The PDK used here is ASAP7 with modified .lib files: the timing, capacitance and power values were changed, while the .lef, .gds and wire RC files are unchanged. All results below are for the modified .lib, and differ from what the original PDK gives.

### src/rtl/mem_lsu.sv
// mem_lsu: load/store unit for LW/SW and multi-register LM/SM transfers.
// Define MEM_LSU_MULTI_EN to execute LM/SM; otherwise they raise illegal_o.

module mem_lsu (
    input  logic        clk_i,
    input  logic        rst_i,
    input  logic        in_valid_i,
    input  logic [15:0] in_instr_i,
    input  logic [15:0] in_addr_i,
    input  logic [15:0] in_val_i,
    input  logic [2:0]  in_rd_i,
    input  logic        in_wb_en_i,
    output logic        stall_o,
    output logic        load_pending_o,
    output logic        dmem_req_o,
    output logic        dmem_we_o,
    output logic [15:0] dmem_addr_o,
    output logic [15:0] dmem_wdata_o,
    input  logic [15:0] dmem_rdata_i,
    input  logic        dmem_ready_i,
    output logic [2:0]  rf_rd_idx_o,
    input  logic [15:0] rf_rd_val_i,
    output logic        wb_valid_o,
    output logic [2:0]  wb_rd_o,
    output logic [15:0] wb_val_o,
    output logic        illegal_o
);

`ifdef MEM_LSU_MULTI_EN
    typedef enum logic [1:0] {S_IDLE, S_ACCESS, S_MULTI} state_t;
`else
    typedef enum logic [1:0] {S_IDLE, S_ACCESS} state_t;
`endif

    state_t      state_q, state_d;
    logic [15:0] addr_q, addr_d;
    logic [15:0] wdata_q, wdata_d;
    logic [15:0] wb_val_q, wb_val_d;
    logic [2:0]  rd_q, rd_d;
    logic [2:0]  wb_rd_q, wb_rd_d;
    logic [7:0]  mask_q, mask_d;
    logic [7:0]  mask_left;
    logic [2:0]  cur_idx;
    logic        we_q, we_d;
    logic        load_q, load_d;
    logic        wb_v_q, wb_v_d;
    logic        wb_ld_q, wb_ld_d;
    logic        ill_q, ill_d;
    logic        is_lw, is_sw, is_lm, is_sm;
    logic        accept, multi_ok;
    logic        unused_bits;

    assign is_lw  = in_instr_i[15:12] == 4'b0100;
    assign is_sw  = in_instr_i[15:12] == 4'b0101;
    assign is_lm  = in_instr_i[15:12] == 4'b0110;
    assign is_sm  = in_instr_i[15:12] == 4'b0111;
    assign accept = in_valid_i && (state_q == S_IDLE);

`ifdef MEM_LSU_MULTI_EN
    assign multi_ok = |in_instr_i[7:0];
`else
    assign multi_ok = 1'b0;
`endif

    // Highest remaining mask bit maps to the lowest register number.
    always_comb begin
        cur_idx = 3'd0;
        for (int i = 0; i < 8; i++) begin
            if (mask_q[i]) cur_idx = 3'(7 - i);
        end
    end

    assign mask_left = mask_q & ~(8'h80 >> cur_idx);

    always_comb begin
        state_d  = state_q;
        addr_d   = addr_q;
        wdata_d  = wdata_q;
        rd_d     = rd_q;
        mask_d   = mask_q;
        we_d     = we_q;
        load_d   = load_q;
        wb_v_d   = 1'b0;
        wb_rd_d  = wb_rd_q;
        wb_val_d = wb_val_q;
        wb_ld_d  = 1'b0;
        ill_d    = 1'b0;
        unique case (state_q)
            S_IDLE: begin
                if (in_valid_i) begin
                    unique case (1'b1)
                        is_lw || is_sw: begin
                            state_d = S_ACCESS;
                            addr_d  = in_addr_i;
                            wdata_d = in_val_i;
                            rd_d    = in_rd_i;
                            we_d    = is_sw;
                            load_d  = is_lw;
                        end
                        is_lm || is_sm: begin
`ifdef MEM_LSU_MULTI_EN
                            if (multi_ok) begin
                                state_d = S_MULTI;
                                addr_d  = in_addr_i;
                                mask_d  = in_instr_i[7:0];
                                we_d    = is_sm;
                                load_d  = is_lm;
                            end
`else
                            ill_d = 1'b1;
`endif
                        end
                        default: begin
                            if (in_wb_en_i) begin
                                wb_v_d   = 1'b1;
                                wb_rd_d  = in_rd_i;
                                wb_val_d = in_val_i;
                            end
                        end
                    endcase
                end
            end
            S_ACCESS: begin
                if (dmem_ready_i) begin
                    state_d = S_IDLE;
                    if (load_q) begin
                        wb_v_d   = 1'b1;
                        wb_rd_d  = rd_q;
                        wb_val_d = dmem_rdata_i;
                        wb_ld_d  = 1'b1;
                    end
                end
            end
`ifdef MEM_LSU_MULTI_EN
            S_MULTI: begin
                if (dmem_ready_i) begin
                    addr_d = addr_q + 16'd1;
                    mask_d = mask_left;
                    if (mask_left == 8'h00) state_d = S_IDLE;
                    if (load_q) begin
                        wb_v_d   = 1'b1;
                        wb_rd_d  = cur_idx;
                        wb_val_d = dmem_rdata_i;
                        wb_ld_d  = 1'b1;
                    end
                end
            end
`endif
            default: state_d = S_IDLE;
        endcase
    end

    always_ff @(posedge clk_i) begin
        if (rst_i) begin
            state_q  <= S_IDLE;
            addr_q   <= 16'h0000;
            wdata_q  <= 16'h0000;
            rd_q     <= 3'd0;
            mask_q   <= 8'h00;
            we_q     <= 1'b0;
            load_q   <= 1'b0;
            wb_v_q   <= 1'b0;
            wb_rd_q  <= 3'd0;
            wb_val_q <= 16'h0000;
            wb_ld_q  <= 1'b0;
            ill_q    <= 1'b0;
        end else begin
            state_q  <= state_d;
            addr_q   <= addr_d;
            wdata_q  <= wdata_d;
            rd_q     <= rd_d;
            mask_q   <= mask_d;
            we_q     <= we_d;
            load_q   <= load_d;
            wb_v_q   <= wb_v_d;
            wb_rd_q  <= wb_rd_d;
            wb_val_q <= wb_val_d;
            wb_ld_q  <= wb_ld_d;
            ill_q    <= ill_d;
        end
    end

    assign stall_o     = state_q != S_IDLE;
    assign dmem_req_o  = state_q != S_IDLE;
    assign dmem_we_o   = we_q && (state_q != S_IDLE);
    assign dmem_addr_o = addr_q;
    assign rf_rd_idx_o = cur_idx;
    assign wb_valid_o  = wb_v_q;
    assign wb_rd_o     = wb_rd_q;
    assign wb_val_o    = wb_val_q;
    assign illegal_o   = ill_q;

`ifdef MEM_LSU_MULTI_EN
    assign dmem_wdata_o = (state_q == S_MULTI) ? rf_rd_val_i : wdata_q;
`else
    assign dmem_wdata_o = wdata_q;
`endif

    // Pending covers the accept cycle, the access itself and the final wb cycle.
    assign load_pending_o = (accept && (is_lw || (is_lm && multi_ok)))
                         || ((state_q != S_IDLE) && load_q)
                         || wb_ld_q;

    assign unused_bits = ^{in_instr_i[11:0], rf_rd_val_i, mask_left};

endmodule
### config.mk
export PLATFORM = asap7
export DESIGN_NAME = mem_lsu
export DESIGN_NICKNAME = d
export VERILOG_FILES = /design/src/rtl/mem_lsu.sv
export SDC_FILE = /design/constraint.sdc
export NUM_CORES = 1
export LEC_CHECK = 0
export BC_NLDM_LIB_FILES = /design/modified/asap7sc7p5t_AO_RVT_FF_nldm_211120.lib /design/modified/asap7sc7p5t_INVBUF_RVT_FF_nldm_220122.lib /design/modified/asap7sc7p5t_OA_RVT_FF_nldm_211120.lib /design/modified/asap7sc7p5t_SIMPLE_RVT_FF_nldm_211120.lib /design/modified/asap7sc7p5t_SEQ_RVT_FF_nldm_220123.lib
export BUFFER_PORTS_ARGS = -buffer_cell BUFx4_ASAP7_75t_R
export CAP_MARGIN = 0
export CORE_MARGIN = 1.2
export CORE_UTILIZATION = 51
export CORNER = BC
export DETAILED_ROUTE_END_ITERATION = 10
export MAX_ROUTING_LAYER = M5
export PLACE_DENSITY = 0.86
export RECOVER_POWER = 25
export SLEW_MARGIN = 15
export SYNTH_ARGS = -nofsm -noshare
export SYNTH_HDL_FRONTEND = slang
export SYNTH_SLANG_ARGS = --single-unit
### constraint.sdc
# times in ps, capacitances in fF
create_clock -name clk_i -period 220 [get_ports clk_i]
set_input_delay 44 -clock clk_i [delete_from_list [all_inputs] [get_ports clk_i]]
set_output_delay 44 -clock clk_i [all_outputs]
set_load 2 [all_outputs]
### asap7_excerpts/config.mk
# Some lines of asap7/config.mk
# A value set with ?= is a default, which the design's own settings replace.
export DONT_USE_CELLS          = *x1p*_ASAP7* *xp*_ASAP7*
export DONT_USE_CELLS          += SDF* ICG*
export IO_PLACER_H             ?= M4
export IO_PLACER_V             ?= M5
export PLACE_DENSITY ?= 0.60
export MIN_ROUTING_LAYER       ?= M2
export MIN_CLK_ROUTING_LAYER   ?= M4
export MAX_ROUTING_LAYER       ?= M7
### asap7_excerpts/tech.lef
# Some lines of asap7/lef/asap7_tech_1x_201209.lef
LAYER M1
  TYPE ROUTING ;
  DIRECTION VERTICAL ;
  PITCH 0.036 ;
  WIDTH 0.018 ;
END M1
LAYER M2
  TYPE ROUTING ;
  DIRECTION HORIZONTAL ;
  WIDTH 0.018 ;
  PITCH 0.045 0.036 ;
END M2
LAYER M3
  TYPE ROUTING ;
  DIRECTION VERTICAL ;
  PITCH 0.036 ;
  WIDTH 0.018 ;
END M3
LAYER M4
  TYPE ROUTING ;
  DIRECTION HORIZONTAL ;
  PITCH 0.048 ;
  WIDTH 0.024 ;
END M4
LAYER M5
  TYPE ROUTING ;
  DIRECTION VERTICAL ;
  PITCH 0.048 ;
  WIDTH 0.024 ;
END M5
LAYER M6
  TYPE ROUTING ;
  DIRECTION HORIZONTAL ;
  PITCH 0.064 ;
  WIDTH 0.032 ;
END M6
LAYER M7
  TYPE ROUTING ;
  DIRECTION VERTICAL ;
  PITCH 0.064 ;
  WIDTH 0.032 ;
  TYPE ROUTING ;
  DIRECTION VERTICAL ;
END M7
# Some lines of asap7/lef/asap7sc7p5t_28_R_1x_220121a.lef
SITE asap7sc7p5t
  CLASS CORE ;
  SIZE 0.054 BY 0.270 ;
END asap7sc7p5t
### asap7_excerpts/setRC.tcl
# Some lines of asap7/setRC.tcl
# Resistance in kohm and capacitance in fF, per um of wire. Final timing uses extracted values instead.
set_layer_rc -layer M2 -resistance 4.62311E-02 -capacitance 1.84542E-01
set_layer_rc -layer M3 -resistance 3.63251E-02 -capacitance 1.53955E-01
set_layer_rc -layer M4 -resistance 2.03083E-02 -capacitance 1.89434E-01
set_layer_rc -layer M5 -resistance 1.93005E-02 -capacitance 1.71593E-01
set_layer_rc -layer M6 -resistance 1.18619E-02 -capacitance 1.76146E-01
set_layer_rc -layer M7 -resistance 1.25311E-02 -capacitance 1.47030E-01
set_wire_rc -signal -resistance 3.23151E-02 -capacitance 1.73323E-01
set_wire_rc -clock -resistance 5.13971E-02 -capacitance 1.44549E-01
### asap7_excerpts/modified/cells.lib
/* modified .lib (not the original values) */
/* An excerpt, not the whole library; the values are the modified ones that the flow read. Cells:
   for some kinds of gate, the type with the most total area after synthesis (run 1). It also covers
   part of the worst setup path after synthesis (run 1). Delay tables are given for some arcs of
   that path, cut to the rows and columns near its slews and loads. The other tables are samples,
   cut to their first index points. Units and nominal conditions, the same in each file, are given
   once. Everything else is left out. */
/* /design/modified/asap7sc7p5t_AO_RVT_FF_nldm_211120.lib (modified) */
library (asap7sc7p5t_AO_RVT_FF_nldm_211120) {
  delay_model : table_lookup;
  capacitive_load_unit (1,ff);
  leakage_power_unit : "1pW";
  time_unit : "1ps";
  voltage_unit : "1V";
  nom_voltage : 0.77;
  lu_table_template (delay_template_7x7_x1) {
    variable_1 : input_net_transition;
    variable_2 : total_output_net_capacitance;
  }
  cell (AO21x1_ASAP7_75t_R) {
    area : 0.08748;
    leakage_power () {
      value : 58.2307;
    }
    pin (Y) {
      direction : output;
      function : "(A1 * A2) + (B)";
      max_capacitance : 46.08;
      timing () {
        related_pin : "A1";
        timing_sense : positive_unate;
        timing_type : combinational;
        cell_rise (delay_template_7x7_x1) {
          index_1 ("5, 10");
          index_2 ("0.72, 1.44");
          values ( \
            "12.5516, 14.8671", \
            "13.4453, 15.7646" \
          );
        }
      }
    }
    pin (A1) {
      direction : input;
      capacitance : 0.688209;
      rise_capacitance : 0.688209;
      fall_capacitance : 0.678873;
    }
    pin (A2) {
      direction : input;
      capacitance : 0.703932;
      rise_capacitance : 0.703932;
      fall_capacitance : 0.703741;
    }
    pin (B) {
      direction : input;
      capacitance : 0.704254;
      rise_capacitance : 0.695768;
      fall_capacitance : 0.704254;
    }
  }
}
/* /design/modified/asap7sc7p5t_INVBUF_RVT_FF_nldm_220122.lib (modified) */
library (asap7sc7p5t_INVBUF_RVT_FF_nldm_211120) {
  lu_table_template (delay_template_7x7_x1) {
    variable_1 : input_net_transition;
    variable_2 : total_output_net_capacitance;
  }
  cell (BUFx2_ASAP7_75t_R) {
    area : 0.0729;
    leakage_power () {
      value : 65.2339;
    }
    pin (Y) {
      direction : output;
      function : "A";
      max_capacitance : 92.16;
      timing () {
        related_pin : "A";
        timing_sense : positive_unate;
        timing_type : combinational;
        cell_fall (delay_template_7x7_x1) {
          index_1 ("10, 20");
          index_2 ("2.88, 5.76, 11.52");
          values ( \
            "10.8644, 13.2497, 17.6219", \
            "12.839, 15.226, 19.5716" \
          );
        }
      }
    }
    pin (A) {
      direction : input;
      capacitance : 0.767466;
      rise_capacitance : 0.767466;
      fall_capacitance : 0.767019;
    }
  }
  cell (BUFx3_ASAP7_75t_R) {
    area : 0.08748;
    pin (Y) {
      direction : output;
      function : "A";
      max_capacitance : 92.16;
      timing () {
        related_pin : "A";
        timing_sense : positive_unate;
        timing_type : combinational;
        cell_fall (delay_template_7x7_x1) {
          index_1 ("20, 40, 80");
          index_2 ("11.52, 23.04");
          values ( \
            "16.3853, 22.1073", \
            "19.4895, 25.2387", \
            "23.8248, 29.6183" \
          );
        }
      }
    }
    pin (A) {
      direction : input;
      capacitance : 0.922372;
      rise_capacitance : 0.922177;
      fall_capacitance : 0.922372;
    }
  }
  cell (INVx1_ASAP7_75t_R) {
    area : 0.04374;
    leakage_power () {
      value : 14.6773;
    }
    pin (Y) {
      direction : output;
      function : "!A";
      max_capacitance : 46.08;
      timing () {
        related_pin : "A";
        timing_sense : negative_unate;
        timing_type : combinational;
        cell_fall (delay_template_7x7_x1) {
          index_1 ("5, 10, 20");
          index_2 ("0.72, 1.44, 2.88");
          values ( \
            "4.69356, 6.37879, 9.72935", \
            "5.91043, 7.93671, 11.3697", \
            "7.4414, 10.1602, 14.3589" \
          );
        }
      }
    }
    pin (A) {
      direction : input;
      capacitance : 0.902505;
      rise_capacitance : 0.902455;
      fall_capacitance : 0.902505;
    }
  }
}
/* /design/modified/asap7sc7p5t_OA_RVT_FF_nldm_211120.lib (modified) */
library (asap7sc7p5t_OA_RVT_FF_nldm_211120) {
  lu_table_template (delay_template_7x7_x1) {
    variable_1 : input_net_transition;
    variable_2 : total_output_net_capacitance;
  }
  power_lut_template (power_template_7x7_x1) {
    variable_1 : input_transition_time;
    variable_2 : total_output_net_capacitance;
  }
  cell (OA211x2_ASAP7_75t_R) {
    area : 0.11664;
    leakage_power () {
      value : 62.6259;
    }
    pin (Y) {
      direction : output;
      function : "(A1 * B * C) + (A2 * B * C)";
      max_capacitance : 92.16;
      internal_power () {
        related_pin : "C";
        when : "(!A1 * A2 * B)";
        rise_power (power_template_7x7_x1) {
          index_1 ("5, 10");
          index_2 ("1.44, 2.88");
          values ( \
            "0.229777, 0.235784", \
            "0.227647, 0.23345" \
          );
        }
      }
    }
    pin (A1) {
      direction : input;
      capacitance : 0.530343;
      rise_capacitance : 0.525906;
      fall_capacitance : 0.530343;
    }
    pin (A2) {
      direction : input;
      capacitance : 0.559011;
      rise_capacitance : 0.558666;
      fall_capacitance : 0.559011;
    }
    pin (B) {
      direction : input;
      capacitance : 0.428277;
      rise_capacitance : 0.428277;
      fall_capacitance : 0.421685;
    }
    pin (C) {
      direction : input;
      capacitance : 0.438316;
      rise_capacitance : 0.438316;
      fall_capacitance : 0.430359;
    }
  }
  cell (OAI21x1_ASAP7_75t_R) {
    area : 0.11664;
    pin (Y) {
      direction : output;
      function : "(!A1 * !A2) + (!B)";
      max_capacitance : 46.08;
      timing () {
        related_pin : "A2";
        timing_sense : negative_unate;
        timing_type : combinational;
        cell_rise (delay_template_7x7_x1) {
          index_1 ("10, 20, 40");
          index_2 ("1.44, 2.88");
          values ( \
            "9.63135, 12.9704", \
            "11.518, 15.1279", \
            "14.3336, 18.5161" \
          );
        }
      }
    }
    pin (A1) {
      direction : input;
      capacitance : 1.21443;
      rise_capacitance : 1.21443;
      fall_capacitance : 1.20042;
    }
    pin (A2) {
      direction : input;
      capacitance : 1.05734;
      rise_capacitance : 1.05606;
      fall_capacitance : 1.05734;
    }
    pin (B) {
      direction : input;
      capacitance : 1.35131;
      rise_capacitance : 1.3507;
      fall_capacitance : 1.35131;
    }
  }
}
/* /design/modified/asap7sc7p5t_SIMPLE_RVT_FF_nldm_211120.lib (modified) */
library (asap7sc7p5t_SIMPLE_RVT_FF_nldm_250407) {
  lu_table_template (delay_template_7x7) {
    variable_1 : input_net_transition;
    variable_2 : total_output_net_capacitance;
  }
  power_lut_template (power_template_7x7) {
    variable_1 : input_transition_time;
    variable_2 : total_output_net_capacitance;
  }
  cell (AND2x2_ASAP7_75t_R) {
    area : 0.08748;
    cell_leakage_power : 35.6419;
    leakage_power () {
      value : 35.6419;
    }
    pin (Y) {
      direction : output;
      function : "(A * B)";
      max_capacitance : 92.16;
      timing () {
        related_pin : "A";
        timing_sense : positive_unate;
        timing_type : combinational;
        cell_rise (delay_template_7x7) {
          index_1 ("5, 10, 20");
          index_2 ("1.44, 2.88");
          values ( \
            "11.5812, 13.5643", \
            "12.3543, 14.3354", \
            "13.7338, 15.7255" \
          );
        }
      }
    }
    pin (A) {
      direction : input;
      capacitance : 0.723875;
      rise_capacitance : 0.723875;
      fall_capacitance : 0.709422;
    }
    pin (B) {
      direction : input;
      capacitance : 0.738574;
      rise_capacitance : 0.737458;
      fall_capacitance : 0.738574;
    }
  }
  cell (NAND2x1_ASAP7_75t_R) {
    area : 0.08748;
    cell_leakage_power : 35.0509;
    leakage_power () {
      value : 35.0509;
    }
    pin (Y) {
      direction : output;
      function : "(!A) + (!B)";
      max_capacitance : 46.08;
      timing () {
        related_pin : "A";
        timing_sense : negative_unate;
        timing_type : combinational;
        cell_rise (delay_template_7x7) {
          index_1 ("5, 10, 20");
          index_2 ("0.72, 1.44");
          values ( \
            "8.99573, 11.3184", \
            "10.897, 13.2335", \
            "14.2614, 17.0414" \
          );
        }
      }
      internal_power () {
        related_pin : "B";
        rise_power (power_template_7x7) {
          index_1 ("5, 10, 20");
          index_2 ("0.72, 1.44");
          values ( \
            "0.253812, 0.277499", \
            "0.231492, 0.252042", \
            "0.223601, 0.235895" \
          );
        }
      }
    }
    pin (A) {
      direction : input;
      capacitance : 1.4782;
      rise_capacitance : 1.4782;
      fall_capacitance : 1.43207;
    }
    pin (B) {
      direction : input;
      capacitance : 1.48035;
      rise_capacitance : 1.47815;
      fall_capacitance : 1.48035;
    }
  }
  cell (NOR2x1_ASAP7_75t_R) {
    area : 0.08748;
    cell_leakage_power : 22.019;
    leakage_power () {
      value : 22.019;
    }
    pin (Y) {
      direction : output;
      function : "(!A * !B)";
      max_capacitance : 46.08;
      timing () {
        related_pin : "A";
        timing_sense : negative_unate;
        timing_type : combinational;
        cell_rise (delay_template_7x7) {
          index_1 ("5, 10");
          index_2 ("0.72, 1.44");
          values ( \
            "5.62883, 7.19599", \
            "6.63989, 8.25707" \
          );
        }
      }
    }
    pin (A) {
      direction : input;
      capacitance : 1.48164;
      rise_capacitance : 1.43174;
      fall_capacitance : 1.48164;
    }
    pin (B) {
      direction : input;
      capacitance : 1.5017;
      rise_capacitance : 1.5017;
      fall_capacitance : 1.49903;
    }
  }
  cell (OR3x1_ASAP7_75t_R) {
    area : 0.08748;
    cell_leakage_power : 45.1402;
    leakage_power () {
      value : 45.1402;
    }
    pin (Y) {
      direction : output;
      function : "(A) + (B) + (C)";
      max_capacitance : 46.08;
    }
    pin (A) {
      direction : input;
      capacitance : 0.653695;
      rise_capacitance : 0.653695;
      fall_capacitance : 0.652467;
    }
    pin (B) {
      direction : input;
      capacitance : 0.613187;
      rise_capacitance : 0.60146;
      fall_capacitance : 0.613187;
    }
    pin (C) {
      direction : input;
      capacitance : 0.646268;
      rise_capacitance : 0.633163;
      fall_capacitance : 0.646268;
    }
  }
  cell (OR5x1_ASAP7_75t_R) {
    area : 0.11664;
    pin (Y) {
      direction : output;
      function : "(A) + (B) + (C) + (D) + (E)";
      max_capacitance : 46.08;
      timing () {
        related_pin : "D";
        timing_sense : positive_unate;
        timing_type : combinational;
        cell_fall (delay_template_7x7) {
          index_1 ("5, 10");
          index_2 ("1.44, 2.88, 5.76");
          values ( \
            "33.8483, 38.9537, 47.3629", \
            "34.7741, 39.8665, 48.2851" \
          );
        }
      }
    }
    pin (A) {
      direction : input;
      capacitance : 0.56734;
      rise_capacitance : 0.56734;
      fall_capacitance : 0.565436;
    }
    pin (B) {
      direction : input;
      capacitance : 0.522478;
      rise_capacitance : 0.511084;
      fall_capacitance : 0.522478;
    }
    pin (C) {
      direction : input;
      capacitance : 0.520474;
      rise_capacitance : 0.508527;
      fall_capacitance : 0.520474;
    }
    pin (D) {
      direction : input;
      capacitance : 0.52088;
      rise_capacitance : 0.508005;
      fall_capacitance : 0.52088;
    }
    pin (E) {
      direction : input;
      capacitance : 0.561649;
      rise_capacitance : 0.547954;
      fall_capacitance : 0.561649;
    }
  }
  cell (TIELOx1_ASAP7_75t_R) {
    area : 0.04374;
    cell_leakage_power : 0.697637;
    leakage_power () {
      value : 0.697637;
    }
    pin (L) {
      direction : output;
      function : "0";
    }
  }
}
/* /design/modified/asap7sc7p5t_SEQ_RVT_FF_nldm_220123.lib (modified) */
library (asap7sc7p5t_SEQ_RVT_FF_nldm_220123) {
  lu_table_template (delay_template_7x7) {
    variable_1 : input_net_transition;
    variable_2 : total_output_net_capacitance;
  }
  power_lut_template (passive_power_template_7x1) {
    variable_1 : input_transition_time;
  }
  cell (DFFHQNx1_ASAP7_75t_R) {
    area : 0.2916;
    leakage_power () {
      value : 87.4048;
    }
    pin (QN) {
      direction : output;
      function : "IQN";
      max_capacitance : 46.08;
      timing () {
        related_pin : "CLK";
        timing_sense : non_unate;
        timing_type : rising_edge;
        cell_rise (delay_template_7x7) {
          index_1 ("5, 10");
          index_2 ("0.72, 1.44");
          values ( \
            "28.3541, 31.1524", \
            "29.6754, 32.4402" \
          );
        }
      }
    }
    pin (CLK) {
      direction : input;
      capacitance : 0.662953;
      rise_capacitance : 0.65716;
      fall_capacitance : 0.662953;
      internal_power () {
        when : "(!D * !QN)";
        fall_power (passive_power_template_7x1) {
          index_1 ("5, 10, 20");
          values ( \
            "0.744537, 0.738527, 0.733178" \
          );
        }
      }
    }
    pin (D) {
      direction : input;
      capacitance : 0.789114;
      rise_capacitance : 0.789114;
      fall_capacitance : 0.786455;
    }
    ff (IQN,IQNN) {
      clocked_on : "CLK";
      next_state : "!D";
    }
  }
}
# results with the modified .lib
# Word level (Yosys, flattened, before mapping)
# Index checks and enable logic that the tools add are counted.
word_totals:
  out_inout_bits: 60
  regBits: 61
  input_bits: 88
  wordCells: 65
op_classes:
  n_bitwise: 3
  n_reduce_logical: 17
  n_mux: 23
  n_eq_ne: 11
ops:
  columns: ["operator", "count"]
  rows:
  - ["$mux W16", 5]
  - ["$pmux W16 S2", 1]
  - ["$eq A4 B3 Y1 const B", 4]
  - ["$mux W3", 5]
  - ["$ne A2 B2 Y1 const B", 5]
  - ["$mux W1", 6]
  - ["$mux W2", 3]
  - ["$pmux W3 S2", 1]
  - ["$reduce_and A3 Y1", 2]
  - ["$reduce_and A6 Y1", 1]
  - ["$logic_and A1 B1 Y1", 4]
  - ["$logic_or A1 B1 Y1", 4]
  - ["$pmux W2 S2", 1]
  - ["$reduce_bool A2 Y1", 2]
  - ["$reduce_or A2 Y1", 2]
  - ["$not A1 Y1", 3]
  - ["$reduce_or A3 Y1", 1]
  - ["$eq A2 B1 Y1 const B", 1]
  - ["$logic_not A2 Y1", 1]
  - ["$ne A2 B1 Y1 const B", 1]
  - ["$pmux W1 S2", 1]

# Logic depth before layout (Yosys ltp)
# Gate-level depths: netlist (run 1).
logic_depth:
  ltp_word: 6
  depth_mapped: 7
  depth_no_buf: 4

# Worst setup path before layout (run 1)
# OpenSTA, ideal clock, no wires.
synth_timing:
  kind: "input to output"
  from: "input port in_valid_i"
  to: "output port load_pending_o"
  path_slack_ps: 46.9
  path_stages: 5
  t_arrival_ps: 129.1
  required_time_ps: 176.0
  path_buffers: 2
  cell_sequence: "INVx1 -> OR5x1 -> BUFx3 -> BUFx2 -> OAI21x1"
synth_between:
  elab_chain_cells: 4
synth_rtl:
  columns: ["element", "line_no", "text"]
  rows:
  - ["start: declaration", "7", "input logic in_valid_i,"]
  - ["$logic_and A1 B1 Y1", "57", "assign accept = in_valid_i && (state_q == S_IDLE);"]
  - ["$logic_and A1 B1 Y1", "200", "assign load_pending_o = (accept && (is_lw || (is_lm && multi_ok)))"]
  - ["$logic_or A1 B1 Y1", "201", "|| ((state_q != S_IDLE) && load_q)"]
  - ["$logic_or A1 B1 Y1", "202", "|| wb_ld_q;"]
  - ["end: declaration", "14", "output logic load_pending_o,"]
# No other way between the ends.

# Final worst setup path (run 1)
layout_timing:
  from: "register state_q[0]"
  to: "output port load_pending_o"
layout_between:
  elab_chain_cells: 5
  elab_cells_between_ends: 7
  cone_classes: "reduce/logical (7)"
layout_rtl:
  columns: ["element", "line_no", "text"]
  rows:
  - ["start: declaration", "35", "state_t state_q, state_d;"]
  - ["start signal: assignment", "168", "state_q <= state_d;"]
  - ["$logic_not A2 Y1", "57", null]
  - ["$logic_and A1 B1 Y1", "57", null]
  - ["$logic_and A1 B1 Y1", "200", null]
  - ["$logic_or A1 B1 Y1 (*)", "201", null]
  - ["$logic_or A1 B1 Y1 (*)", "202", null]
# Every way passes the cells marked *; elsewhere a longest branch is shown, timed or not.

# The excerpt's cells in the synthesized netlist (run 1)
synth_cells_by_type:
  columns: ["cell", "count", "area_um2"]
  rows:
  - ["DFFHQNx1", 60, 17.496]
  - ["OA211x2", 51, 5.949]
  - ["NAND2x1", 40, 3.499]
  - ["INVx1", 60, 2.624]
  - ["BUFx2", 24, 1.750]
  - ["AO21x1", 19, 1.662]
  - ["AND2x2", 17, 1.487]
  - ["OR3x1", 16, 1.400]
  - ["OAI21x1", 4, 0.467]
  - ["NOR2x1", 4, 0.350]
  - ["OR5x1", 1, 0.117]
  - ["BUFx3", 1, 0.087]
  - ["TIELOx1", 1, 0.044]
  - ["types not in the excerpt (9)", 20, 2.289]
  - ["all cells", 318, 39.220]

# Cell delays on the worst setup path before layout (run 1)
# OpenSTA, ideal clock, no wires.
synth_launch:
  kind: "input to output"
  port_arrival_ps: 44.0
synth_arcs:
  columns: ["cell", "pins", "edge_in_out", "input_slew_ps", "load_cap_fF", "arc_delay_ps"]
  rows:
  - ["INVx1", "A -> Y", "rise -> fall", 0.0, 0.52, 3.1]
  - ["OR5x1", "D -> Y", "fall -> fall", 3.1, 2.46, 37.1]
  - ["BUFx3", "A -> Y", "fall -> fall", 20.3, 15.70, 18.5]
  - ["BUFx2", "A -> Y", "fall -> fall", 18.2, 6.09, 15.1]
  - ["OAI21x1", "A2 -> Y", "fall -> rise", 11.5, 2.00, 11.2]
synth_path_end:
  t_arrival_ps: 129.1
  required_time_ps: 176.0
  path_slack_ps: 46.9

# results with the modified .lib
==> results of run 1 <==
==> sequential cells by signal (all words and copies together) (netlist names) <==
register,cells
state_q,1
wb_rd_o,3
wb_ld_q,1
we_q,1
dmem_wdata_o,16
load_q,1
illegal_o,1
rd_q,3
dmem_addr_o,16
wb_valid_o,1
wb_val_o,16
==> path summary, 6_finish.rpt <==
kind / startpoint / end / cells past startpoint
setup / recovery: state_q[0] / load_pending_o / 4
hold / removal: in_instr_i[13] / illegal_o / 2
setup reg to reg: state_q[0] / wb_val_o[15] / 5
hold reg to reg: wb_rd_o[1] / wb_rd_o[1] / 2
==> synth_stat cells <==
cell and count:
AND2x2 17, AND3x1 4, AND4x1 1, AO21x1 19, AOI21x1 1, BUFx12f 2
BUFx2 24, BUFx3 1, BUFx6f 1, DFFHQNx1 60, INVx1 60, INVx4 1
NAND2x1 40, NOR2x1 4, OA211x2 51, OA21x2 3, OAI21x1 4, OR2x2 4
OR3x1 16, OR4x1 3, OR5x1 1, TIELOx1 1
==> metrics by stage <==
stage	setup slack, ps	hold slack (ps)	power, mW	std cells
2_1_floorplan	46.9	37.9	0.571	320
3_3_place_gp	36.6	38.5	0.659	479
3_5_place_dp	35.5	38.7	0.661	479
4_1_cts	31.6	20.7	1.05	495
5_1_grt	17.0	18.9	1.07	495
6_report	23.1	21.1	1.05	495
==> cell usage in the layout, fill, tap and decap left out <==
cell type	instances
OR3x1	16
TIELOx1	3
OR2x2	4
AND4x1	1
AOI21x1	1
NOR2x1	4
INVx4	2
BUFx4	116
BUFx8	4
DFFHQNx1	60
NAND2x1	40
AND3x1	4
INVx3	1
AO21x1	19
AND2x2	17
BUFx12	1
OA21x2	3
OR5x2	1
BUFx3	7
OAI21x1	4
OR4x1	3
INVx1	60
BUFx2	11
OA211x2	51
==> power by group through the flow <==
stage	logic [mW]	clock network (mW)	registers, mW
after detailed placement	0.190	0	0.471
final	0.189	0.407	0.456
after global routing	0.196	0.421	0.457
after CTS	0.190	0.408	0.456
after floorplan	0.101	0	0.470
after global placement	0.188	0	0.471
==> kinds of logic after synthesis <==
kind of cell | after synthesis | share of synthesized area
AO/OA/AOI/OAI | 78 | 0.217
buffers and inverters | 89 | 0.133
flip-flops | 60 | 0.446
other | 1 | 0.00112
AND/OR/NAND/NOR | 90 | 0.203
==> per-layer routing <==
layer / share of wire / wire, um / vias to the layer above / global-route usage
M2: 0.36 / 317 / 1522 / 0.178
M4: 0.11 / 98 / 73 / 0.0355
M7: 0 / 0 / - / -
M3: 0.43 / 379 / 234 / 0.158
M6: 0 / 0 / 0 / -
M1: - / - / 1244 / -
M5: 0.089 / 78 / 0 / 0.0548
==> cell type report <==
cell class              count  area (um^2)  area share
clock buffers              14         1.59      0.0300
tie cells                   3        0.131     0.00248
repair buffers            125         12.6       0.238
clock inverters             2        0.160     0.00303
multi-input cells         168         16.5       0.311
well taps                  62         1.81      0.0341
flip-flops and latches     60         17.5       0.330
inverters                  61         2.71      0.0512
==> worst register-to-register path, stage delays in order, from the launching register on <==
cell and delay, ps:
DFFHQNx1 42, BUFx2 33, AND3x1 23, OA21x2 17, NOR2x1 37, OA211x2 39
==> results by group, run 1 <==
Run status
  – Status: finished, final reports clean

Timing
  – Final setup TNS: 0 ps
  – Hold Vio Cnt, Final: 0
  – Period minus WS final: 197 ps
  – Setup Viol. Count Final: 0
  – Slew headroom: 0.699
  – FMAX: 5080 MHz
  – Slew @ Worst Pin: 96.2 ps
  – Max-slew violation count: 0
  – Fin crit share: 0.895
  – RSZ-0062 raised after global routing: no
  – Setup Skew: 2.67 ps

Power
  – Psw: 0.272 mW
  – Max VDD drop: 4.65 mV
  – Pwr dens: 19900 nW/um^2
  – Int Power: 0.780 mW
  – Sequential power share: 0.434
  – Switching Fraction: 0.258
  – Logic pwr share: 0.180
  – Clock power share: 0.387
  – P_leak: 22.3 nW

Cells and area
  – Fraction of layout cells with a size suffix above 1: 0.503
  – Nets: 516
  – Final core utilization: 0.728
  – Synth-to-Final Area Change: 35.1%
  – Diodes inserted: 0
  – Filler instances: 396
  – Fin area: 53.0 um^2

Min path
  – Hold/Removal Path Class: input pin to flip-flop

Drt
  – Drt drc: 0
  – Vias: 3073
  – Vias per cell: 6.21
  – First-iteration detailed-routing DRC count: 101
  – Drt first pass iters: 4
  – Drt wl/cell: 1.76 um
  – Routed Antenna Nets: 0
  – Final WL: 873 um

Floorplan
  – Core area: 72.8 um^2
  – Chip height: 11.2 um
  – Row count: 31
  – Ports: 148
  – Overall die width: 11.2 um
  – Starting Density: 0.539
  – Die Area: 125 um^2

Setup path
  – Worst Setup Path Type: flip-flop to primary output
  – Slowest stage delay, CP: 42 ps
  – CP max FO: 27
  – R2r setup slk: 26 ps
  – Worst path buffer plus inverter count: 2
  – Critical path required time: 176 ps
  – WP data arrival: 153 ps
  – Crit path max-delay family: buffers and inverters
  – CP Capture Type: primary output
  – Worst setup SP type: flip-flop
  – Worst-path cell with the longest stage delay: DFFHQNx1
  – Critical-path cell list: BUFx2 > OA21x2 > OAI21x1 > BUFx4

CTS
  – CTS max path bufs: 2
  – CTS Buf Count: 9
  – CTS tree: done
  – CTS root buf: BUFx2
  – Clock latency on the worst-skew pair: 30 ps
  – Clk slew on worst S/H paths: 18 ps
  – Post-CTS setup buffer count: 0
  – # clock sinks: 60
  – Post-CTS Resized: 0
  – H-Tree Depth: 3
  – Hold_buf cts: 0

GRT
  – Global-route wire length before repair: 1.36 mm
  – GRT overflow: 0
  – Gr usage total: 0.112
  – Largest net degree at the start of global routing: 35
  – Number of global-route vias before repair: 3010

Logic synthesis
  – Seq/Total Area, Yosys: 0.446
  – Post-synthesis cell type count: 22
  – Yosys reg bits: 60
  – Synthesized area per cell: 0.123 um^2
  – Ranking of synthesized cells by area: DFFHQNx1 45%, OA211x2 15%, NAND2x1 8.9%
  – Cell taking the most area after synthesis: DFFHQNx1
  – Yosys warns: 1
  – Area of the mapped netlist: 39.2 um^2
  – Post-Syn Instances: 318
  – Yosys top cell area share: 0.446

Placement
  – IO Port Bufs: 116
  – GP Congestion: 0.557
  – Area after DPL: 51.2 um^2
  – Post-DP HPWL: 651 um

Job
  – Max-cap viol count: 0
No activity file was read; power rests on OpenSTA's default activity.
==> inputs of run 2 (changes only) <==
- clock period: 220 -> 240 ps (I/O delays scaled with it)
# results with the modified .lib
==> results by group, run 2 (synthesized netlist as in run 1, its figures left out) <==
Run status
  – Status: finished, final reports clean (unchanged)

Setup path
  – Worst setup SP type: flip-flop (unchanged)
  – R2r startpoint: state_q[0] (unchanged)
  – Worst reg2reg path depth: 5 (unchanged)
  – Worst Setup Path Type: flip-flop to flip-flop (was flip-flop to primary output)
  – R2r setup slk: 20 ps (was 26 ps)
  – WP data arrival: 244 ps (was 153 ps)
  – CP Capture Type: flip-flop (was primary output)
  – CP max FO: 74 (was 27)
  – Capturing point of the worst reg2reg path: dmem_wdata_o[4] (was wb_val_o[15])
  – Critical path required time: 264 ps (was 176 ps)

Timing
  – Hold Vio Cnt, Final: 0 (unchanged)
  – RSZ-0062 raised after global routing: no (unchanged)
  – Fin Hold WS: 25.4 ps (was 21.1 ps)
  – Period minus WS final: 220 ps
  – Setup Viol. Count Final: 0 (unchanged)
  – FMAX: 4540 MHz
  – Final setup TNS: 0 ps (unchanged)
  – Slew headroom: 0.590 (was 0.699)
  – Max-slew violation count: 0 (unchanged)
  – Slew @ Worst Pin: 131 ps (was 96.2 ps)
  – Setup Skew: 2.59 ps (was 2.67 ps)
  – Fin crit share: 0.918

Drt
  – M3 WL: 366 um (was 379 um)
  – M2 WL: 328 um (was 317 um)
  – Drt wl/cell: 1.74 um (was 1.76 um)
  – Final WL: 858 um (was 873 um)
  – M4 WL: 92 um (was 98 um)
  – Drt drc: 0 (unchanged)
  – Vias per cell: 6.17 (was 6.21)
  – Drt first pass iters: 3 (was 4)
  – Routed Antenna Nets: 0 (unchanged)
  – Vias: 3038 (was 3073)
  – First-iteration detailed-routing DRC count: 112 (was 101)

Floorplan
  – Row count: 31 (unchanged)
  – Chip height: 11.2 um (unchanged)
  – Die Area: 125 um^2 (unchanged)
  – Ports: 148 (unchanged)
  – Overall die width: 11.2 um (unchanged)
  – Core area: 72.8 um^2 (unchanged)
  – Starting Density: 0.539 (unchanged)

Cells and area
  – Post-Layout Cell Count: 492 (was 495)
  – Most common cell after layout, fill and taps aside: BUFx4 (unchanged)
  – Fin area: 52.6 um^2 (was 53.0 um^2)
  – Nets: 513 (was 516)
  – Diodes inserted: 0 (unchanged)
  – Commonest cells after routing, fill and taps aside: 116 x BUFx4, 60 x INVx1, 60 x DFFHQNx1 (unchanged)
  – Synth-to-Final Area Change: 34.1% (was 35.1%)
  – Fraction of layout cells with a size suffix above 1: 0.500 (was 0.503)

Power
  – Clock power share: 0.324 (was 0.387)
  – Pwr dens: 16600 nW/um^2 (was 19900 nW/um^2)
  – Total power: 0.876 mW (was 1.05 mW)
  – Logic pwr share: 0.199 (was 0.180)
  – Psw: 0.249 mW (was 0.272 mW)
  – Int Power: 0.626 mW (was 0.780 mW)
  – Switching Fraction: 0.285 (was 0.258)
  – Max VDD drop: 4.07 mV (was 4.65 mV)
  – P_leak: 22.3 nW (about the same)
  – Sequential power share: 0.477 (was 0.434)

CTS
  – Post-CTS setup buffer count: 0 (unchanged)
  – Clk slew on worst S/H paths: 18 ps (about the same)
  – CTS Buf Count: 9 (unchanged)
  – CTS max path bufs: 2 (unchanged)
  – # clock sinks: 60 (unchanged)
  – Hold_buf cts: 0 (unchanged)
  – H-Tree Depth: 3 (unchanged)
  – CTS root buf: BUFx2 (unchanged)
  – CTS tree: done (unchanged)
  – Clock latency on the worst-skew pair: 30 ps (about the same)
  – Post-CTS Resized: 0 (unchanged)

GRT
  – Global-route wire length before repair: 1.37 mm (was 1.36 mm)
  – Gr usage total: 0.111 (was 0.112)
  – Number of global-route vias before repair: 2974 (was 3010)
  – GRT overflow: 0 (unchanged)
  – Largest net degree at the start of global routing: 75 (was 35)

Job
  – Max-cap viol count: 0 (unchanged)

Min path
  – Hold/Removal Path Class: input pin to flip-flop (unchanged)
  – Hold Crit Endpoint: illegal_o (unchanged)
  – Worst Min Path Start: in_instr_i[13] (unchanged)
  – Hold path depth: 2 (unchanged)

Placement
  – IO Port Bufs: 116 (unchanged)
  – Post-placement cell count: 476 (was 479)
  – Post-DP HPWL: 632 um (was 651 um)
  – Area after DPL: 51.3 um^2 (was 51.2 um^2)
  – GP Congestion: 0.556 (was 0.557)
==> run 2: per-stage QoR <==
step	setup slack, ps	utilization
2_1_floorplan	58.9	-
3_3_place_gp	57.0	0.705
3_5_place_dp	57.2	0.705
4_1_cts	28.2	0.723
5_1_grt	25.3	0.723
6_report	19.8	0.723
==> run 2: routing by layer <==
| metal | global-route usage | up-vias | share of wire |
|---|---|---|---|
| M4 | 0.0359 | 72 | 0.11 |
| M6 | - | 0 | 0 |
| M7 | - | - | 0 |
| M3 | 0.154 | 221 | 0.43 |
| M2 | 0.185 | 1507 | 0.38 |
| M1 | - | 1238 | - |
| M5 | 0.0475 | 0 | 0.082 |
==> run 2: worst max path at each step <==
stage | start | end | depth (start not counted)
floorplan | in_valid_i | load_pending_o | 5
global placement | in_valid_i | dmem_addr_o[2] | 6
detailed placement | in_valid_i | dmem_wdata_o[10] | 6
CTS | state_q[0] | load_pending_o | 4
global route | state_q[0] | load_pending_o | 4
finish | state_q[0] | dmem_wdata_o[4] | 5
==> run 2: final cells by class <==
class | count | area, um^2
fill | 382 | 20.2
sequential | 60 | 17.5
multi-input combinational | 168 | 16.5
timing repair buffer | 122 | 12.7
inverter | 61 | 2.71
tap | 62 | 1.81
clock buffer | 12 | 0.977
clock inverter | 4 | 0.292
tie | 3 | 0.131
==> run 2: worst max-delay path, cell delays in order, from the launching register on <==
cell	delay [ps]
DFFHQNx1	42
INVx4	17
OR5x2	46
BUFx24	18
NAND2x1	26
OA211x2	21
==> run 2: power groups by stage <==
stage / Sequential, mW / Clock, mW / Combinational [mW]
detailed placement: 0.432 / 0 / 0.174
global route: 0.418 / 0.295 / 0.181
global placement: 0.432 / 0 / 0.173
CTS: 0.418 / 0.285 / 0.175
floorplan: 0.431 / 0 / 0.0929
finish: 0.418 / 0.284 / 0.174
==> inputs of run 3 (changes only) <==
- RECOVER_POWER: 25 -> 50
# results with the modified .lib
==> results by group, run 3 (synthesized netlist as in run 1, its figures left out) <==
Drt
  – Vias per cell: 6.19 (was 6.17)
  – Routed Antenna Nets: 0 (unchanged)
  – Vias: 3046 (was 3038)
  – Drt wl/cell: 1.75 um (was 1.74 um)
  – Drt drc: 0 (unchanged)
  – Final WL: 859 um (was 858 um)
  – Drt first pass iters: 2 (was 3)
  – First-iteration detailed-routing DRC count: 128 (was 112)

Timing
  – Fin crit share: 1.01 (was 0.918)
  – Period minus WS final: 243 ps (was 220 ps)
  – Hold Vio Cnt, Final: 0 (unchanged)
  – Max-slew violation count: 0 (unchanged)
  – Slew @ Worst Pin: 186 ps (was 131 ps)
  – FMAX: 4120 MHz (was 4540 MHz)
  – Slew headroom: 0.418 (was 0.590)
  – RSZ-0062 raised after global routing: no (unchanged)
  – Post-route setup slack: -2.55 ps (was 19.8 ps)
  – Setup Viol. Count Final: 5 (was 0)
  – Setup Skew: 2.59 ps (about the same)

Run status
  – Failing checks: negative setup slack
  – Status: finished with violations (was finished, final reports clean)

CTS
  – H-Tree Depth: 3 (unchanged)
  – Hold_buf cts: 0 (unchanged)
  – Clk slew on worst S/H paths: 18 ps (about the same)
  – Clock latency on the worst-skew pair: 30 ps (about the same)
  – CTS max path bufs: 2 (unchanged)
  – Post-CTS setup buffer count: 0 (unchanged)
  – CTS tree: done (unchanged)
  – # clock sinks: 60 (unchanged)
  – Post-CTS Resized: 0 (unchanged)
  – CTS root buf: BUFx2 (unchanged)
  – CTS Buf Count: 9 (unchanged)

Cells and area
  – Most common cell after layout, fill and taps aside: BUFx4 (unchanged)
  – Diodes inserted: 0 (unchanged)
  – Fraction of layout cells with a size suffix above 1: 0.500 (unchanged)
  – Commonest cells after routing, fill and taps aside: 116 x BUFx4, 60 x INVx1, 60 x DFFHQNx1 (unchanged)
  – Nets: 513 (unchanged)
  – Fin area: 52.2 um^2 (was 52.6 um^2)
  – Synth-to-Final Area Change: 33.2% (was 34.1%)
  – Filler instances: 383 (was 382)

Setup path
  – R2r startpoint: state_q[0] (unchanged)
  – Worst Setup Path Type: flip-flop to flip-flop (unchanged)
  – CP Capture Type: flip-flop (unchanged)
  – Critical path required time: 263 ps (was 264 ps)
  – WP data arrival: 266 ps (was 244 ps)
  – CP max FO: 74 (unchanged)
  – Crit. Startpoint: state_q[0] (unchanged)
  – Worst setup SP type: flip-flop (unchanged)

Floorplan
  – Row count: 31 (unchanged)
  – Chip height: 11.2 um (unchanged)
  – Starting Density: 0.539 (unchanged)
  – Core area: 72.8 um^2 (unchanged)
  – Ports: 148 (unchanged)
  – Overall die width: 11.2 um (unchanged)
  – Die Area: 125 um^2 (unchanged)

Placement
  – Area after DPL: 51.3 um^2 (unchanged)
  – IO Port Bufs: 116 (unchanged)
  – Post-DP HPWL: 632 um (unchanged)
  – GP Congestion: 0.556 (unchanged)

Power
  – Clock power share: 0.324 (about the same)
  – Pwr dens: 16700 nW/um^2 (was 16600 nW/um^2)
  – Sequential power share: 0.478 (was 0.477)
  – Switching Fraction: 0.284 (was 0.285)
  – Int Power: 0.625 mW (was 0.626 mW)
  – P_leak: 21.6 nW (was 22.3 nW)
  – Total power: 0.874 mW (was 0.876 mW)
  – Max VDD drop: 4.07 mV (about the same)
  – Psw: 0.249 mW (about the same)
  – Logic pwr share: 0.198 (was 0.199)

GRT
  – Largest net degree at the start of global routing: 75 (unchanged)
  – Number of global-route vias before repair: 2974 (unchanged)
  – GRT overflow: 0 (unchanged)
  – Global-route wire length before repair: 1.37 mm (unchanged)
  – Gr usage total: 0.111 (unchanged)

Min path
  – Worst Min Path Start: in_instr_i[13] (unchanged)
  – Hold/Removal Path Class: input pin to flip-flop (unchanged)

Job
  – Max-cap viol count: 0 (unchanged)
[run 3: per-layer routing]
metal  up-vias  routed length (um)  track usage
M1        1238                   -            -
M2        1528                 331        0.185
M3         208                 370        0.154
M4          72                  86       0.0359
M5           0                  71       0.0475
M6           0                   0            -
M7           -                   0            -
[run 3: power groups by stage]
stage,sequential (mW),clock [mW],combinational [mW]
CTS,0.418,0.285,0.175
global placement,0.432,0,0.173
global route,0.418,0.295,0.180
finish,0.418,0.283,0.173
floorplan,0.431,0,0.0929
detailed placement,0.432,0,0.174
[run 3: area by class of cell]
class / count / area, um^2 / area share
multi-input combinational: 168 / 16.5 / 0.315
timing repair buffer: 122 / 12.3 / 0.236
tap: 62 / 1.81 / 0.0346
inverter: 61 / 2.71 / 0.0519
tie: 3 / 0.131 / 0.00251
clock buffer: 12 / 0.977 / 0.0187
clock inverter: 4 / 0.292 / 0.00558
sequential: 60 / 17.5 / 0.335
[run 3: critical path, stage by stage (launching register included)]
cell and delay, ps:
DFFHQNx1 42, INVx4 16, OR5x2 41, BUFx3 31, NAND2x1 30, OA211x2 22
[run 3: metrics by stage]
step	util	setup WS [ps]	setup TNS (ps)	cells	hold WS [ps]
after floorplan	-	58.9	0	320	37.9
after global placement	0.705	57.0	0	476	38.5
after detailed placement	0.705	57.2	0	476	39.0
after CTS	0.723	28.2	0	492	25.0
after global routing	0.718	18.2	0	492	23.0
final	0.718	-2.55	-8.29	492	25.2
[run 3: path summary, 6_finish.rpt]
path | endpoint | slack (ps) | cells past startpoint
worst max-delay path | dmem_wdata_o[4] | -3 | 5
worst min-delay path | illegal_o | 25 | 2
worst max register to register | dmem_wdata_o[4] | -3 | 5
worst min register to register | wb_rd_o[0] | 39 | 2
